--- src/rtl/delay_steer_ctrl.sv ---
// Beam-steering delay controller.
// A direction request walks the delay table for every microphone, stores the
// results in a shadow bank, and then swaps the whole bank into the active
// delay outputs on the next PCM sample boundary, so the delay set in use is
// never partly old and partly new.
//
// Request handshake: a request transfers on a rising clk edge where
// dir_valid=1 and dir_ready=1. dir_ready is 1 only while idle. A request
// presented while dir_ready=0 is ignored and not remembered.
module delay_steer_ctrl #(
    parameter int NUM_MICS  = 16,
    parameter int DELAY_W   = 6,
    parameter int DIR_W     = 5,
    parameter int MAX_DELAY = 47
) (
    input  logic                        clk,
    input  logic                        rst,
    input  logic                        dir_valid,
    output logic                        dir_ready,
    input  logic [DIR_W-1:0]            dir_sel,
    output logic                        tbl_rd_en,
    output logic [DIR_W+3:0]            tbl_addr,
    input  logic [DELAY_W-1:0]          tbl_rd_data,
    input  logic                        sample_strobe,
    output logic [NUM_MICS*DELAY_W-1:0] mic_delays,
    output logic [DIR_W-1:0]            cur_dir,
    output logic                        cfg_applied,
    output logic                        clamp_flag,
    output logic [1:0]                  dbg_state
);

    // The mic index occupies the low four address bits.
    localparam int MIC_W = 4;
    localparam logic [MIC_W-1:0]   LAST_MIC = MIC_W'(NUM_MICS - 1);
    localparam logic [DELAY_W-1:0] MAX_D    = DELAY_W'(MAX_DELAY);

    typedef enum logic [1:0] {
        IDLE        = 2'd0,
        FETCH       = 2'd1,
        WAIT_COMMIT = 2'd2
    } state_t;

    state_t               state_q, state_d;

    // Request latched at accept; drives the table address and cur_dir on commit.
    logic [DIR_W-1:0]     dir_q;
    // Read sequencer: strobe and mic index of the read being issued.
    logic                 rd_en_q;
    logic [MIC_W-1:0]     rd_mic_q;
    // Capture pipeline: marks the cycle the table data for cap_mic_q is valid.
    logic                 cap_valid_q;
    logic [MIC_W-1:0]     cap_mic_q;
    // Shadow bank filled during the fetch.
    logic [DELAY_W-1:0]   shadow_q [NUM_MICS];
    logic [NUM_MICS*DELAY_W-1:0] shadow_flat;
    // Applied configuration.
    logic [NUM_MICS*DELAY_W-1:0] mic_delays_q;
    logic [DIR_W-1:0]     cur_dir_q;
    logic                 cfg_applied_q;
    logic                 clamp_q;

    logic                 accept;
    logic                 last_capture;
    logic                 commit;
    logic                 over_max;

    assign accept       = (state_q == IDLE) && dir_valid;
    assign last_capture = cap_valid_q && (cap_mic_q == LAST_MIC);
    assign commit       = (state_q == WAIT_COMMIT) && sample_strobe;
    assign over_max     = tbl_rd_data > MAX_D;

    assign dir_ready   = (state_q == IDLE);
    assign tbl_rd_en   = rd_en_q;
    assign tbl_addr    = {dir_q, rd_mic_q};
    assign mic_delays  = mic_delays_q;
    assign cur_dir     = cur_dir_q;
    assign cfg_applied = cfg_applied_q;
    assign clamp_flag  = clamp_q;
    assign dbg_state   = state_q;

    // State register.
    always_ff @(posedge clk or posedge rst) begin
        if (rst) begin
            state_q <= IDLE;
        end else begin
            state_q <= state_d;
        end
    end

    // Next-state logic: fetch ends after the last mic is captured, commit waits for a sample strobe.
    always_comb begin
        state_d = state_q;
        case (state_q)
            IDLE: begin
                if (accept) begin
                    state_d = FETCH;
                end
            end
            FETCH: begin
                if (last_capture) begin
                    state_d = WAIT_COMMIT;
                end
            end
            WAIT_COMMIT: begin
                if (sample_strobe) begin
                    state_d = IDLE;
                end
            end
            default: begin
                state_d = IDLE;
            end
        endcase
    end

    // Read sequencer: one table read per cycle for mic 0..NUM_MICS-1 after accept.
    always_ff @(posedge clk or posedge rst) begin
        if (rst) begin
            dir_q    <= '0;
            rd_en_q  <= 1'b0;
            rd_mic_q <= '0;
        end else if (accept) begin
            dir_q    <= dir_sel;
            rd_en_q  <= 1'b1;
            rd_mic_q <= '0;
        end else if (rd_en_q) begin
            if (rd_mic_q == LAST_MIC) begin
                rd_en_q <= 1'b0;
            end else begin
                rd_mic_q <= rd_mic_q + 4'd1;
            end
        end
    end

    // Capture pipeline: table data arrives one cycle after its read strobe.
    always_ff @(posedge clk or posedge rst) begin
        if (rst) begin
            cap_valid_q <= 1'b0;
            cap_mic_q   <= '0;
        end else begin
            cap_valid_q <= rd_en_q;
            cap_mic_q   <= rd_mic_q;
        end
    end

    // Shadow bank: store each fetched delay, saturating anything beyond the delay line depth.
    always_ff @(posedge clk or posedge rst) begin
        if (rst) begin
            for (int i = 0; i < NUM_MICS; i++) begin
                shadow_q[i] <= '0;
            end
        end else if (cap_valid_q) begin
            shadow_q[cap_mic_q] <= over_max ? MAX_D : tbl_rd_data;
        end
    end

    // Clamp indicator: cleared by a new request, set by any saturated capture.
    always_ff @(posedge clk or posedge rst) begin
        if (rst) begin
            clamp_q <= 1'b0;
        end else if (accept) begin
            clamp_q <= 1'b0;
        end else if (cap_valid_q && over_max) begin
            clamp_q <= 1'b1;
        end
    end

    // Flatten the shadow bank into the output bit layout.
    always_comb begin
        shadow_flat = '0;
        for (int i = 0; i < NUM_MICS; i++) begin
            shadow_flat[DELAY_W*i +: DELAY_W] = shadow_q[i];
        end
    end

    // Commit: swap the whole shadow bank and direction in on a single edge.
    always_ff @(posedge clk or posedge rst) begin
        if (rst) begin
            mic_delays_q  <= '0;
            cur_dir_q     <= '0;
            cfg_applied_q <= 1'b0;
        end else begin
            cfg_applied_q <= commit;
            if (commit) begin
                mic_delays_q <= shadow_flat;
                cur_dir_q    <= dir_q;
            end
        end
    end

endmodule
--- config.mk ---
export PLATFORM = ihp-sg13g2
export DESIGN_NAME = delay_steer_ctrl
export DESIGN_NICKNAME = d
export VERILOG_FILES = /design/src/rtl/delay_steer_ctrl.sv
export SDC_FILE = /design/constraint.sdc
export NUM_CORES = 1
export LEC_CHECK = 0
export ABC_CLOCK_PERIOD_IN_PS = 4350
export BUFFER_PORTS_ARGS = -buffer_cell sg13g2_buf_1
export CORE_MARGIN = 24
export CORE_UTILIZATION = 50
export DETAILED_ROUTE_END_ITERATION = 8
export GPL_TIMING_DRIVEN = 0
export PLACE_DENSITY_LB_ADDON = 0.08
export SLEW_MARGIN = 20
export SYNTH_ARGS = -nofsm -noshare
export SYNTH_HDL_FRONTEND = slang
export SYNTH_SLANG_ARGS = --single-unit
--- constraint.sdc ---
create_clock -name clk -period 4.35 [get_ports clk]
set_input_delay 0.435 -clock clk [delete_from_list [all_inputs] [get_ports clk]]
set_output_delay 0.435 -clock clk [all_outputs]
set_load 0.05 [all_outputs]
==> impl_metrics.json, run 1 <==
{
  "die_area_um2": 49700,
  "residual_overflow_from_global_routing": 0,
  "numPlacedInstances": 692,
  "critPathSlowestCell": "buf_1",
  "rsz_0062_raised_after_global_routing": "no",
  "die_y_um": 223,
  "synth_largest_type_area_fraction": 0.691,
  "cts.repair_timing.setup_buffer_count": 0,
  "seq_area_frac_synth": 0.691,
  "drv_fanout": 0,
  "critPathLaunchType": "primary input",
  "worst-setup-path-type": "primary input to async pin",
  "avgRoutedWirePerCell_um": 37.5,
  "synthTopCellsByCount": "dfrbpq_1 (216), mux2_1 (202), buf_4 (17)",
  "yosys.cell_types.count": 29,
  "postCtsHoldBufs": 0,
  "max_cap_viol_count": 0,
  "timing.critical_path.fanout_max": 8,
  "cts.reportedPaths.clkPinSlew_ns": 0.03,
  "cts_max_level": 2,
  "tritoncts.num_buffers": 32,
  "boundaryPins": 131,
  "vdd_ir_drop_max_uv": 2400,
  "holdPathEnd": "cap_mic_q[1]",
  "wirelength_mm": 27.2,
  "floorplan_die_width_um": 223,
  "post_cts.resized_instances": 0,
  "drt.antenna.violating_nets": 0,
  "grt_max_degree": 9,
  "floorplan.initialDensity": 0.516,
  "critical_path.endpoint_type": "async pin",
  "postSynthAreaPerCell_um2": 30.1,
  "endpoints_failing_setup": 0,
  "netlist_top_cells_area": "dfrbpq_1 (69%), mux2_1 (24%), buf_4 (1.6%)",
  "detail_route.vias_per_cell": 6.19,
  "first_iter_violations": 136,
  "first_global_vias": 5131,
  "tritoncts": "done",
  "non_filler_cells_final": 725,
  "total_power_of_the_final_layout_mw": 4.29,
  "synth-warning-count": 1,
  "ys_ff_latch": 216,
  "antenna_cells_inserted": 0,
  "r2r-end": "mic_delays[62]",
  "grt_first_pass_wirelength_mm": 40.0,
  "worst_slew_margin_rel": 0.811,
  "n_tap_cell": 0,
  "core_box_area_um2": 29700,
  "path_cells": "buf_1 -> inv_1 -> buf_1 -> buf_1 -> buf_1 -> buf_1 -> buf_1",
  "reg2regPathDepth": 7,
  "path_common_cell": "buf_1",
  "crit_family": "buffers and inverters",
  "io_buffer_count": 129,
  "yosys.cell_count.top_type": "dfrbpq_1",
  "clk_root_buffer_cell": "buf_8",
  "nets": 741,
  "max_clock_freq_mhz": 635,
  "drt_pass1_iterations": 4,
  "result_of_the_run": "finished, final reports clean",
  "grt_use_total": 0.0728,
  "critPathRequiredTime_ns": 4.46,
  "cts_buffer_depth": 3,
  "synth.cell_area_um2": 15300,
  "cp_peak_stage_delay_ns": 0.27,
  "antenna_violations_before_repair": 0,
  "clock_sinks": 216,
  "fin_crit_ns": 1.57,
  "timing.final.hold_violations": 0,
  "post_synth_inst_count": 509,
  "gpl.final_weighted_congestion": 0.515,
  "nets_in_the_synthesized_netlist": 524,
  "hold_ws_ns": 0.277,
  "post-route-period-util": 0.362,
  "utilization": 0.607,
  "num-fill-cells": 1361,
  "post-route-drc-count": 0,
  "clk-insertion-delay-late_ns": 0.30,
  "post-synth-top-area-cell": "dfrbpq_1",
  "min-delay-path-class": "register to register",
  "area_growth_pct": 17.7,
  "timing.reg2reg.setup_slack_ns": 2.79,
  "synth_top_flop_cell": "dfrbpq_1",
  "worst_r2r_startpoint": "dbg_state[1]",
  "via_count": 4487,
  "layout_cell_share_with_drive_strength_beyond_1": 0.112,
  "worstMarginPinSlew_ns": 0.475,
  "critPathBufInv": 7,
  "min_path_cells": 0,
  "dp.final_hpwl_mm": 20.7,
  "leakage_dissipation_nw": 872,
  "slew_violations": 0,
  "fin_skew_ns": 0.0114,
  "setup-tns-final_ns": 0,
  "crit_path_arrival_time_ns": 1.68,
  "power.density_cell_area_nw_per_um2": 238,
  "num_rows": 45,
  "min-delay-start": "rd_mic_q[1]"
}
-- through the flow --
stage	area, um2	setup WS [ns]
floorplan	15300	0.0496
global placement	16300	-1.09
detailed placement	16600	2.44
CTS	18000	2.75
global route	18000	2.65
finish	18000	2.78
-- where the power goes --
| group | switching [mW] | internal [mW] |
|---|---|---|
| combinational | 0.0459 | 0.0129 |
| sequential | 0 | 2.67 |
| clock | 0.541 | 1.01 |
| total | 0.587 | 3.70 |
-- worst register-to-register path, delay by kind of cell, from the launching register on --
kind          cells  stage delay, ns
buf+inv           4            0.82
mux               1            0.22
flops             1            0.19
simple gates      2            0.19
-- sequential cells by signal (all words and copies together), names as in the netlist, 2 cells and up --
| register | cells |
|---|---|
| dbg_state | 2 |
| shadow_flat | 96 |
| mic_delays | 96 |
| rd_mic_q | 4 |
| cap_mic_q | 4 |
| dir_q | 5 |
| cur_dir | 5 |
-- worst max-delay path by stage --
stage            startpoint         endpoint  depth (start not counted)  slack (ns)
6_report                rst  shadow_flat[35]                          7        2.78
5_1_grt        dbg_state[1]   mic_delays[95]                          7        2.65
4_1_cts        dbg_state[1]   mic_delays[95]                          7        2.75
3_5_place_dp            rst  shadow_flat[27]                          7        2.44
3_3_place_gp            rst   mic_delays[34]                          2       -1.09
2_1_floorplan           rst     cap_mic_q[0]                          1        0.05
-- cell families (layout without fill, tap and decap cells) --
logic type	Yosys count	after routing	share of synthesized area
and+or+nand+nor	51	51	0.0368
muxes	202	202	0.239
buffers and inverters	34	250	0.0291
AOI/OAI and AO/OA	6	6	0.00414
DFF	216	216	0.691
-- final cells by class --
cell class | instances | area, um2 | area share
timing repair buffer | 183 | 1330 | 0.0736
multi-input combinational | 259 | 4290 | 0.238
sequential | 216 | 10600 | 0.587
buffer | 30 | 425 | 0.0235
clock buffer | 33 | 1390 | 0.0770
inverter | 4 | 21.8 | 0.00121
-- placed cells by master, fill, tap and decap left out, drive strengths merged --
cell	Yosys	layout
nor4	1	1
and3	2	2
inv	4	4
nand2	6	6
dfrbpq	216	216
nand3	3	3
buf	30	246
nor2b	4	4
o21ai	1	1
nand2b	8	8
a21o	1	1
a221oi	1	1
nand3b	2	2
a21oi	3	3
nand4	1	1
and2	1	1
nor2	12	12
nor3	9	9
mux2	202	202
or2	1	1
and4	1	1
-- metal layers --
metal,wire [um],up-vias,part of all wire,GRT usage
Metal5,3,-,0.00011,0
Metal4,33,2,0.0012,0
Metal3,12900,6,0.47,0.122
Metal2,14200,2065,0.52,0.175
Metal1,-,2414,-,-
Note: power is estimated with default switching activity, not from simulation.
==> run 2, diff against run 1 <==
ABC_CLOCK_PERIOD_IN_PS = 1470   (was 4350)
CORE_UTILIZATION = 55   (was 50)
clock period = 1.47 ns   (was 4.35 ns; I/O delays follow)
==> impl_metrics.json, run 2 (synthesis gave the netlist of run 1 again) <==
{
  "result_of_the_run": "finished, final reports clean",
  "die_area_um2": 46200,
  "rsz_0062_raised_after_global_routing": "no",
  "worstMarginPinSlew_ns": 0.432,
  "floorplan_die_width_um": 215,
  "gpl.final_weighted_congestion": 0.533,
  "grt_use_total": 0.0770,
  "mostFrequentLayoutCells": "dfrbpq_1 (216), mux2_1 (202), buf_1 (180), buf_16 (29), buf_4 (17)",
  "min-delay-path-class": "primary input to register",
  "power.density_cell_area_nw_per_um2": 700,
  "via_count": 4548,
  "path_cells": "nor2b_1 -> nand2_1 -> buf_4 -> buf_2 -> buf_4 -> buf_2 -> mux2_1",
  "post-route-drc-count": 0,
  "nets": 742,
  "critical_path.endpoint_type": "register",
  "area_growth_pct": 17.9,
  "boundaryPins": 131,
  "utilization": 0.667,
  "antenna_cells_inserted": 0,
  "grt_max_degree": 9,
  "post-route-period-util": 0.914,
  "avgRoutedWirePerCell_um": 36.6,
  "crit_path_arrival_time_ns": 1.52,
  "drt_pass1_iterations": 6,
  "tritoncts.num_buffers": 32,
  "wirelength_mm": 26.6,
  "core_box_area_um2": 27100,
  "clock_sinks": 216,
  "timing.final.hold_violations": 0,
  "first_iter_violations": 180,
  "post_cts.resized_instances": 2,
  "timing.critical_path.fanout_max": 8,
  "tritoncts": "done",
  "fin_crit_ns": 1.34,
  "cp_peak_stage_delay_ns": 0.20,
  "endpoints_failing_setup": 0,
  "cts.repair_timing.setup_buffer_count": 0,
  "fin_skew_ns": 0.00483,
  "antenna_violations_before_repair": 0,
  "worst_slew_margin_rel": 0.828,
  "cts_buffer_depth": 3,
  "critPathRequiredTime_ns": 1.64,
  "leakage_dissipation_nw": 703,
  "max_clock_freq_mhz": 744,
  "clk-insertion-delay-late_ns": 0.30,
  "dp.final_hpwl_mm": 20.7,
  "critPathSlowestCell": "dfrbpq_1",
  "grt_first_pass_wirelength_mm": 39.8,
  "worst-setup-path-type": "register to register",
  "cts.reportedPaths.clkPinSlew_ns": 0.03,
  "critPathLaunchType": "register",
  "drt.antenna.violating_nets": 0,
  "detail_route.vias_per_cell": 6.26,
  "clk_root_buffer_cell": "buf_8",
  "max_cap_viol_count": 0,
  "die_y_um": 215,
  "slew_violations": 0,
  "non_filler_cells_final": 726,
  "layout_cell_share_with_drive_strength_beyond_1": 0.123,
  "vdd_ir_drop_max_uv": 4720,
  "timing.reg2reg.setup_slack_ns": 0.13,
  "numPlacedInstances": 693,
  "io_buffer_count": 129,
  "n_tap_cell": 0,
  "residual_overflow_from_global_routing": 0,
  "commonest_non_fill_non_tap_cell_in_the_layout": "dfrbpq_1",
  "drv_fanout": 0,
  "floorplan.initialDensity": 0.566,
  "num_rows": 43,
  "cts_max_level": 2,
  "first_global_vias": 5146,
  "postCtsHoldBufs": 0
}
run 2: metrics by stage:
step	TNS, ns	hold slack (ns)	setup slack [ns]	power [mW]	instance area, um2
2_1_floorplan	0	0.229	0.166	8.08	15300
3_3_place_gp	-43.97	0.259	-0.277	8.14	16300
3_5_place_dp	-8.43	0.266	-0.140	8.16	16700
4_1_cts	0	0.0217	0.0169	12.7	18100
5_1_grt	0	0.0105	0.0216	12.9	18100
6_report	0	0.0396	0.127	12.6	18100
run 2: final timing paths:
kind | start | end | depth (start not counted)
min in group asynchronous | rst | shadow_flat[87] | 4
max in group asynchronous | rst | dir_q[2] | 7
setup reg to reg | dbg_state[1] | mic_delays[63] | 7
setup / recovery | dbg_state[1] | mic_delays[63] | 7
hold / removal | dir_sel[3] | dir_q[3] | 2
hold reg to reg | rd_mic_q[1] | cap_mic_q[1] | 0
run 2: worst max-delay path, delay by kind of cell (launching register included):
kind	cells	cell delay [ns]
AND/OR/NAND/NOR	2	0.29
flip-flops	1	0.20
multiplexers	1	0.17
buffers and inverters	4	0.56
run 2: metal layers:
metal | vias up | GRT usage | share of wire | wire [um]
Metal2 | 2105 | 0.187 | 0.53 | 14000
Metal3 | 24 | 0.127 | 0.46 | 12300
Metal4 | 0 | 0 | 0.011 | 302
Metal1 | 2419 | - | - | -
Metal5 | - | 0 | 0 | 0
run 2: cell type report:
cell class | instances | area, um2
flip-flops and latches | 216 | 10600
fillers | 1150 | 9010
multi-input cells | 259 | 4290
clock buffers | 33 | 1390
repair buffers | 184 | 1350
plain buffers | 30 | 425
inverters | 4 | 27.2
run 2: power breakdown:
| group | internal (mW) | switching, mW |
|---|---|---|
| sequential | 7.92 | 0 |
| clock | 3.00 | 1.56 |
| combinational | 0.0387 | 0.134 |
==> run 3, diff against run 2 <==
RECOVER_POWER = 50   (was default)
==> impl_metrics.json, run 3 (synthesis gave the netlist of run 1 again) <==
{
  "die_y_um": 215,
  "antenna_violations_before_repair": 0,
  "boundaryPins": 131,
  "min-delay-path-class": "primary input to register",
  "critPathSlowestCell": "dfrbpq_1",
  "stdcell_area_um2": 18000,
  "area_growth_pct": 17.8,
  "wl_metal3_mm": 12.3,
  "detail_route.wirelength.metal2_mm": 14.1,
  "leakage_dissipation_nw": 704,
  "post-route-drc-count": 0,
  "cts.reportedPaths.clkPinSlew_ns": 0.03,
  "critical_path.endpoint_type": "register",
  "power.density_cell_area_nw_per_um2": 700,
  "residual_overflow_from_global_routing": 0,
  "endpoints_failing_setup": 0,
  "fin_crit_ns": 1.35,
  "rsz_0062_raised_after_global_routing": "no",
  "fin_skew_ns": 0.00606,
  "holdPathEnd": "rd_mic_q[2]",
  "clk-insertion-delay-late_ns": 0.30,
  "result_of_the_run": "finished, final reports clean",
  "drv_fanout": 0,
  "path_cells": "nor2b_1 -> nand2_1 -> buf_4 -> buf_2 -> buf_4 -> buf_2 -> mux2_1",
  "gpl.final_weighted_congestion": 0.533,
  "commonest_non_fill_non_tap_cell_in_the_layout": "dfrbpq_1",
  "cts_max_level": 2,
  "tritoncts": "done",
  "num_rows": 43,
  "floorplan_die_width_um": 215,
  "nets": 742,
  "worst_slew_margin_rel": 0.828,
  "layout_cell_share_with_drive_strength_beyond_1": 0.117,
  "min_path_cells": 2,
  "core_box_area_um2": 27100,
  "detail_route.vias_per_cell": 6.26,
  "slew_violations": 0,
  "timing.reg2reg.setup_slack_ns": 0.12,
  "grt_use_total": 0.0770,
  "placed_area_um2": 16700,
  "critPathLaunchType": "register",
  "grt_max_degree": 9,
  "num-fill-cells": 1148,
  "worstMarginPinSlew_ns": 0.432,
  "post-route-period-util": 0.916,
  "drt_pass1_iterations": 6,
  "total_power_of_the_final_layout_mw": 12.6,
  "io_buffer_count": 129,
  "avgRoutedWirePerCell_um": 36.7,
  "tritoncts.num_buffers": 32,
  "postCtsHoldBufs": 0,
  "grt_first_pass_wirelength_mm": 39.8,
  "vdd_ir_drop_max_uv": 4720,
  "dp.final_hpwl_mm": 20.7,
  "cts.repair_timing.setup_buffer_count": 0,
  "floorplan.initialDensity": 0.566,
  "mostFrequentLayoutCells": "dfrbpq_1 (216), mux2_1 (202), buf_1 (183), buf_16 (29), buf_4 (16)",
  "worst_r2r_startpoint": "dbg_state[1]",
  "min-delay-start": "dir_valid",
  "via_count": 4542,
  "worst-setup-path-type": "register to register",
  "critPathRequiredTime_ns": 1.64,
  "reg2regPathDepth": 7,
  "timing.critical_path.fanout_max": 8,
  "clk_root_buffer_cell": "buf_8",
  "n_tap_cell": 0,
  "first_global_vias": 5146,
  "cp_peak_stage_delay_ns": 0.20,
  "wirelength_mm": 26.6,
  "timing.final.hold_violations": 0,
  "cts_buffer_depth": 3,
  "setup-tns-final_ns": 0,
  "first_iter_violations": 162,
  "max_cap_viol_count": 0,
  "hold_ws_ns": 0.0359,
  "max_clock_freq_mhz": 742,
  "detailroute.wirelength.metal4_um": 289,
  "crit_path_arrival_time_ns": 1.52,
  "clock_sinks": 216,
  "die_area_um2": 46200,
  "antenna_cells_inserted": 0,
  "drt.antenna.violating_nets": 0,
  "r2r-end": "mic_delays[63]"
}
## run 3: changes by cell type in the layout (fill, tap and decap cells not counted)
| cell | change |
|---|---|
| buf_4 | -1 |
| nand2_2 | -1 |
| buf_2 | -2 |
| nand2_1 | +1 |
| buf_1 | +3 |
## run 3: final cells by class
class                      count  area (um2)  share of cell area
buffer                        30         414              0.0229
clock buffer                  33        1390              0.0769
inverter                       4        27.2             0.00151
multi-input combinational    259        4290               0.238
sequential                   216       10600               0.586
timing repair buffer         184        1350              0.0747
## run 3: worst max path at each step
stage	from	endpoint	slack, ns	cells after the start
after CTS	dbg_state[1]	mic_delays[26]	0.02	7
final	dbg_state[1]	mic_delays[63]	0.12	7
after detailed placement	dbg_state[1]	mic_delays[63]	-0.14	7
after floorplan	rst	cap_mic_q[0]	0.17	1
after global placement	rst	mic_delays[39]	-0.28	2
after global routing	dbg_state[1]	mic_delays[63]	0.03	7
## run 3: stage by stage
stage	instances	worst slack (ns)	util
6_report	726	0.123	0.667
5_1_grt	726	0.0262	0.667
4_1_cts	726	0.0169	0.667
3_5_place_dp	693	-0.140	0.615
3_3_place_gp	638	-0.277	0.601
2_1_floorplan	509	0.166	-
## run 3: per-layer routing
layer   track usage  share of wire  vias up
Metal1            -              -     2415
Metal4            0          0.011        0
Metal3        0.127           0.46       28
Metal2        0.187           0.53     2099
Metal5            0              0        -
## run 3: power by group
| group | internal (mW) | switching [mW] |
|---|---|---|
| logic | 0.0387 | 0.134 |
| clock network | 3.00 | 1.55 |
| registers | 7.92 | 0 |
| total | 11.0 | 1.68 |
## run 3: worst max-delay path, delay by kind of cell, from the launching register on
family | cells | cell delay [ns]
AND/OR/NAND/NOR | 2 | 0.30
multiplexers | 1 | 0.17
flip-flops | 1 | 0.20
buffers and inverters | 4 | 0.56
## run 3: what timing repair did
action / CTS / global route
gates resized for setup: 2 / 5
setup endpoints to repair: 47 / 39
endpoints found under the hold margin: 0 / 0
